==> config.mk <==
export PLATFORM = asap7
export DESIGN_NAME = axis_boxcar_decimator
export DESIGN_NICKNAME = d
export VERILOG_FILES = /design/src/rtl/axis_boxcar_decimator.sv
export SDC_FILE = /design/constraint.sdc
export NUM_CORES = 1
export LEC_CHECK = 0
export BUFFER_PORTS_ARGS = -buffer_cell BUFx2_ASAP7_75t_R
export CORE_UTILIZATION = 35
export CORNER = TC
export DETAILED_ROUTE_END_ITERATION = 12
export PLACE_DENSITY = 0.58
export SETUP_SLACK_MARGIN = 2.0
export SLEW_MARGIN = 15
export SYNTH_ARGS = -nofsm -noshare
export SYNTH_HDL_FRONTEND = slang
export SYNTH_SLANG_ARGS = --single-unit
==> constraint.sdc <==
# times in ps, capacitances in fF
create_clock -name a_clk -period 1290 [get_ports a_clk]
set_clock_uncertainty 10 [all_clocks]
set_input_delay 193.5 -clock a_clk [delete_from_list [all_inputs] [get_ports a_clk]]
set_output_delay 193.5 -clock a_clk [all_outputs]
set_load 2 [all_outputs]
==> src/rtl/axis_boxcar_decimator.sv <==
// ---------------------------------------------------------------------------
// axis_boxcar_decimator
//
// Purpose:
//   Boxcar decimator for a valid-only AXI-Stream sample stream. The block
//   sums 2^k consecutive valid signed samples and emits their floor mean as
//   one output beat. This reduces the sample rate by 2^k. There is no tready
//   on either side, so the block never stalls.
//
// Ports:
//   a_clk          sole clock, rising edge
//   a_rst          synchronous active-high reset
//   S_AXIS_tdata   signed input sample (SAXIS_TDATA_WIDTH)
//   S_AXIS_tvalid  input sample qualifier
//   log2_dec       requested exponent k, clamped to LOG2_MAX, latched per block
//   restart        discards the partial block; a same-edge sample starts anew
//   M_AXIS_tdata   mean of the last completed block, sign-extended
//   M_AXIS_tvalid  one-cycle pulse per completed block
//   block_count    completed blocks, wraps modulo 2^32
//   monitor        copy of M_AXIS_tdata
// ---------------------------------------------------------------------------
module axis_boxcar_decimator #(
  parameter int SAXIS_TDATA_WIDTH = 32,
  parameter int MAXIS_TDATA_WIDTH = 32,
  parameter int LOG2_MAX          = 8,
  parameter int ACC_WIDTH         = SAXIS_TDATA_WIDTH + LOG2_MAX
) (
  input  logic                         a_clk,
  input  logic                         a_rst,
  input  logic [SAXIS_TDATA_WIDTH-1:0] S_AXIS_tdata,
  input  logic                         S_AXIS_tvalid,
  input  logic [3:0]                   log2_dec,
  input  logic                         restart,
  output logic [MAXIS_TDATA_WIDTH-1:0] M_AXIS_tdata,
  output logic                         M_AXIS_tvalid,
  output logic [31:0]                  block_count,
  output logic [MAXIS_TDATA_WIDTH-1:0] monitor
);

  // The counter must be able to represent 2^LOG2_MAX for the end-of-block compare.
  localparam int         CW   = LOG2_MAX + 1;
  localparam logic [3:0] KMAX = 4'(LOG2_MAX);

  typedef enum logic {IDLE, ACC} state_t;

  state_t                         r_state;
  logic signed [ACC_WIDTH-1:0]    r_acc;
  logic [CW-1:0]                  r_count;
  logic [3:0]                     r_k_lat;
  logic [MAXIS_TDATA_WIDTH-1:0]   r_tdata;
  logic                           r_tvalid;
  logic [31:0]                    r_block_count;

  logic                           w_start;
  logic [3:0]                     w_k_new;
  logic [3:0]                     w_k_eff;
  logic signed [ACC_WIDTH-1:0]    w_sample_ext;
  logic signed [ACC_WIDTH-1:0]    w_acc_base;
  logic signed [ACC_WIDTH-1:0]    w_sum;
  logic [CW-1:0]                  w_cnt_inc;
  logic                           w_last;
  logic signed [SAXIS_TDATA_WIDTH-1:0] w_mean;

  // A new block begins on restart, or when no partial block is open.
  assign w_start      = restart || (r_count == '0) || (r_state == IDLE);
  assign w_k_new      = (log2_dec > KMAX) ? KMAX : log2_dec;
  // At a block start the fresh exponent applies to this very sample.
  assign w_k_eff      = w_start ? w_k_new : r_k_lat;
  assign w_sample_ext = ACC_WIDTH'($signed(S_AXIS_tdata));
  assign w_acc_base   = w_start ? '0 : r_acc;
  assign w_sum        = w_acc_base + w_sample_ext;
  assign w_cnt_inc    = w_start ? CW'(1) : r_count + CW'(1);
  // Block closes when this sample brings the count to 2^k (k=0: every sample).
  assign w_last       = (w_cnt_inc == (CW'(1) << w_k_eff));
  // Arithmetic shift gives floor division; the mean always fits the input width.
  assign w_mean       = SAXIS_TDATA_WIDTH'(w_sum >>> w_k_eff);

  always_ff @(posedge a_clk) begin
    if (a_rst) begin
      r_state       <= IDLE;
      r_acc         <= '0;
      r_count       <= '0;
      r_k_lat       <= '0;
      r_tdata       <= '0;
      r_tvalid      <= 1'b0;
      r_block_count <= '0;
    end else begin
      r_tvalid <= 1'b0;
      if (S_AXIS_tvalid) begin
        r_state <= ACC;
        if (w_start) begin
          r_k_lat <= w_k_new;
        end
        if (w_last) begin
          r_tdata       <= MAXIS_TDATA_WIDTH'(w_mean);
          r_tvalid      <= 1'b1;
          r_block_count <= r_block_count + 32'd1;
          r_count       <= '0;
          r_acc         <= '0;
        end else begin
          r_acc   <= w_sum;
          r_count <= w_cnt_inc;
        end
      end else if (restart) begin
        r_count <= '0;
        r_acc   <= '0;
      end
    end
  end

  assign M_AXIS_tdata  = r_tdata;
  assign M_AXIS_tvalid = r_tvalid;
  assign block_count   = r_block_count;
  assign monitor       = r_tdata;

endmodule

==> results.md <==
- Flops & latches, synth: 119
- Area grow syn2layout: 5.26%
- Drt first-iter violations: about 550
- Fin. Hold Viols: 0
- Worst min-delay path class: reg2reg
- Fmax: 1040 MHz
- Drt via density: between 9 and 10
- Final ANT Viol Nets: 0
- Chip height: 26.8 µm
- Post-Syn Nets: between 1500 and 2000
- CP max stage delay: 142 ps
- CP startpoint: r_count[0]
- Final min period: 966 ps
- Syn. warnings: 1
- Fin util: 0.372
- Cell row count: 91
- Post_cts resized: 0
- Final Net Count: 1832
- Max cap viols: 0
- Placeable Area: 608 µm²
- Clk pin slew, worst setup/hold paths: about 13 ps
- M4 wire length: 754 µm
- Initial cell density of the core: 0.353
- Power density over the cells: 1920 mW/mm²
- Synthesized area per cell: 0.119 µm²
- R2r worst-path depth: 13
- Placed wire-length estimate: slightly below 5 mm
- Mapped cell area: between 200 and 250 µm²
- Worst Tran Pin Value: 240 ps
- CP max-delay cell: DFFHQNx1
- Via count: between 15000 and 20000
- Crit Path Max Fanout: 62
- Clk sinks: 119
- Slew HR: 0.252
- Routed len/inst: 3.17 µm
- Post-CTS Setup Inserts: 0
- H-tree depth: 4
- Critical path arrival: 1016 ps
- Clock Latency Late Sink: 92 ps
- Vias in the first global route: 15500
- Commonest non-fill, non-tap cell in the layout: AND2x2
- M3 routed WL: 2.81 mm
- Gr ovfl total: 0
- I/O pins: ~140
- CTS tree: built
- Maximum vdd drop: roughly 1.1 mV
- Total power draw: 0.433 mW
- Worst setup margin: 324 ps
- Crit path cell chain: AND3x1 > AO31x2 > BUFx3 > OAI21x1 > OA31x2 > OR4x1 > AO222x2 > OR4x1 > OR4x1 > OR4x1 > OR5x1 > OR3x1 > AOI211x1
- Die X: 26.8 µm
- First-pass GRT wire length: 9.17 mm
- Max clock buf depth: 2
- Worst r2r src: r_count[0]
- Worst Setup End Kind: flop
- Leak: 196 nW
- Share of synthesized registers carrying an async set or reset: 0
- Port Buf Inserts: 136
- Placer Congestion: 0.637
- Crit start category: flop
- Endpoints failing setup: 0
- CP Capture Point: block_count[30]
- Proportion of layout cells with a drive suffix above 1: 0.393
- R2R setup slack: 324 ps
- Total Neg Setup Slack: 0 ps
- WL final: around 6.3 mm
- Top FF cell, synth: DFFHQNx1
- RSZ-0062 raised after global routing: false
- Post-synthesis cell type count: 44
- M2 wire length: 2.60 mm
- TritonCTS buffer count: 17
- Die area: 716 µm²
- Cells after Synth: between 1500 and 2000
- Hold-fix buffers at CTS: 0
- Pre-CTS WS: 327 ps
- Status: finished, final reports clean
- Largest net degree at the start of global routing: roughly 70
- CP dominant cell by count: OR4x1
- DR DRC count: 0
- Tot GR Track Use: 0.104
- CP required: 1340 ps
- Hold WS: 54.7 ps
- Top layer in use: M6
- Final Cycle Share: 0.749
- Antenna Diode Count: 0
- First drt pass iteration count: 4
- Register area share after synthesis: 0.162
- CTS Root Cell: BUFx8
- Fin. max-slew vios: 0
- Critical path class: reg2reg
- Hold_sp: M_AXIS_tdata[29]
- Commonest non-fill, non-tap cells in the layout: 137 x AND2x2, 136 x BUFx2, 128 x INVx1
- RR Endpoint: block_count[30]
-- synthesized netlist by cell type (all sizes together), types with 2 or more instances --
library cell    n  area (µm²)
NOR2           76        6.71
AOI22          14        2.04
NAND3          22        3.53
AND2          137        12.0
OR5            15        1.75
AO31           43        10.0
XOR2           15        2.41
INV           129        5.64
AND4           57        5.82
NOR3           23        3.69
OAI21          39        4.55
AO33            2       0.292
OA211          70        8.16
OA21           54        5.51
AND3           74        6.47
AO32           35        4.08
OA22            9        1.31
OR2            63        5.51
AND5            7       0.816
BUF           171        12.8
OA33            6       0.875
DFFHQN        119        34.7
XNOR2          66        10.6
OAI22          32        4.67
NAND2          90        7.87
OR4            70        7.14
OA31           31        6.78
AO222           3       0.525
AOI21          39        4.55
AO221          24        3.50
AOI221         15        3.06
AOI211         22        3.85
AO211          17        3.97
MAJ            10        1.31
AO22           11        1.44
AO21           89        7.79
OR3            95        8.31
-- power breakdown --
group,leakage [nW],switching [mW],internal (mW)
clock,12.0,0.0639,0.118
sequential,26.4,0.00763,0.117
combinational,158,0.0737,0.0530
total,196,0.145,0.288
-- per-layer routing --
metal / up-vias / global-route usage
M2: 10100 / 0.261
M3: 1403 / 0.190
M4: 118 / 0.0360
M6: 0 / 0
M5: 4 / 0.0211
M7: - / 0
M1: 6623 / -
-- kinds of logic (layout without fill, tap and decap cells) --
logic type,after synthesis,count (layout),share of synthesized area
compound gates,557,557,0.361
flops,119,119,0.162
xor+xnor,81,81,0.0605
fa+ha+maj,11,11,0.00706
simple gates,729,729,0.324
buf+inv,300,306,0.0859
-- per-stage QoR --
step                std cells  instance area (µm²)
finish                   1985                  226
global route             1985                  226
CTS                      1985                  226
detailed placement       1954                  218
global placement         1954                  218
floorplan                1797                  215
-- sequential cells by signal, summed over array words and instances (netlist names) --
register	flops
M_AXIS_tvalid	1
M_AXIS_tdata	32
r_acc	40
block_count	32
r_k_lat	4
r_count	9
r_state	1
-- area by class of cell --
cell class              instances  area (µm²)
clock inverters                 9        1.12
clock buffers                  22        6.85
multi-input cells            1378         162
repair buffers                146        10.8
well taps                     182        5.31
flip-flops and latches        119        34.7
inverters                     129        5.66
fillers                      2912         382
-- critical path, delay by kind of cell, from the launching register on --
kind / cells / cell delay (ps)
simple gates: 7 / 501
compound gates: 5 / 182
flops: 1 / 142
buf+inv: 1 / 95
-- worst min-delay path by stage --
stage,endpoint,slack (ps),cells after the start
2_1_floorplan,M_AXIS_tdata[29],48,1
3_3_place_gp,block_count[30],53,1
3_5_place_dp,M_AXIS_tdata[29],55,1
4_1_cts,M_AXIS_tdata[29],55,1
5_1_grt,M_AXIS_tdata[29],57,1
6_report,M_AXIS_tdata[29],55,1
No activity file was read; power rests on OpenSTA's default activity.
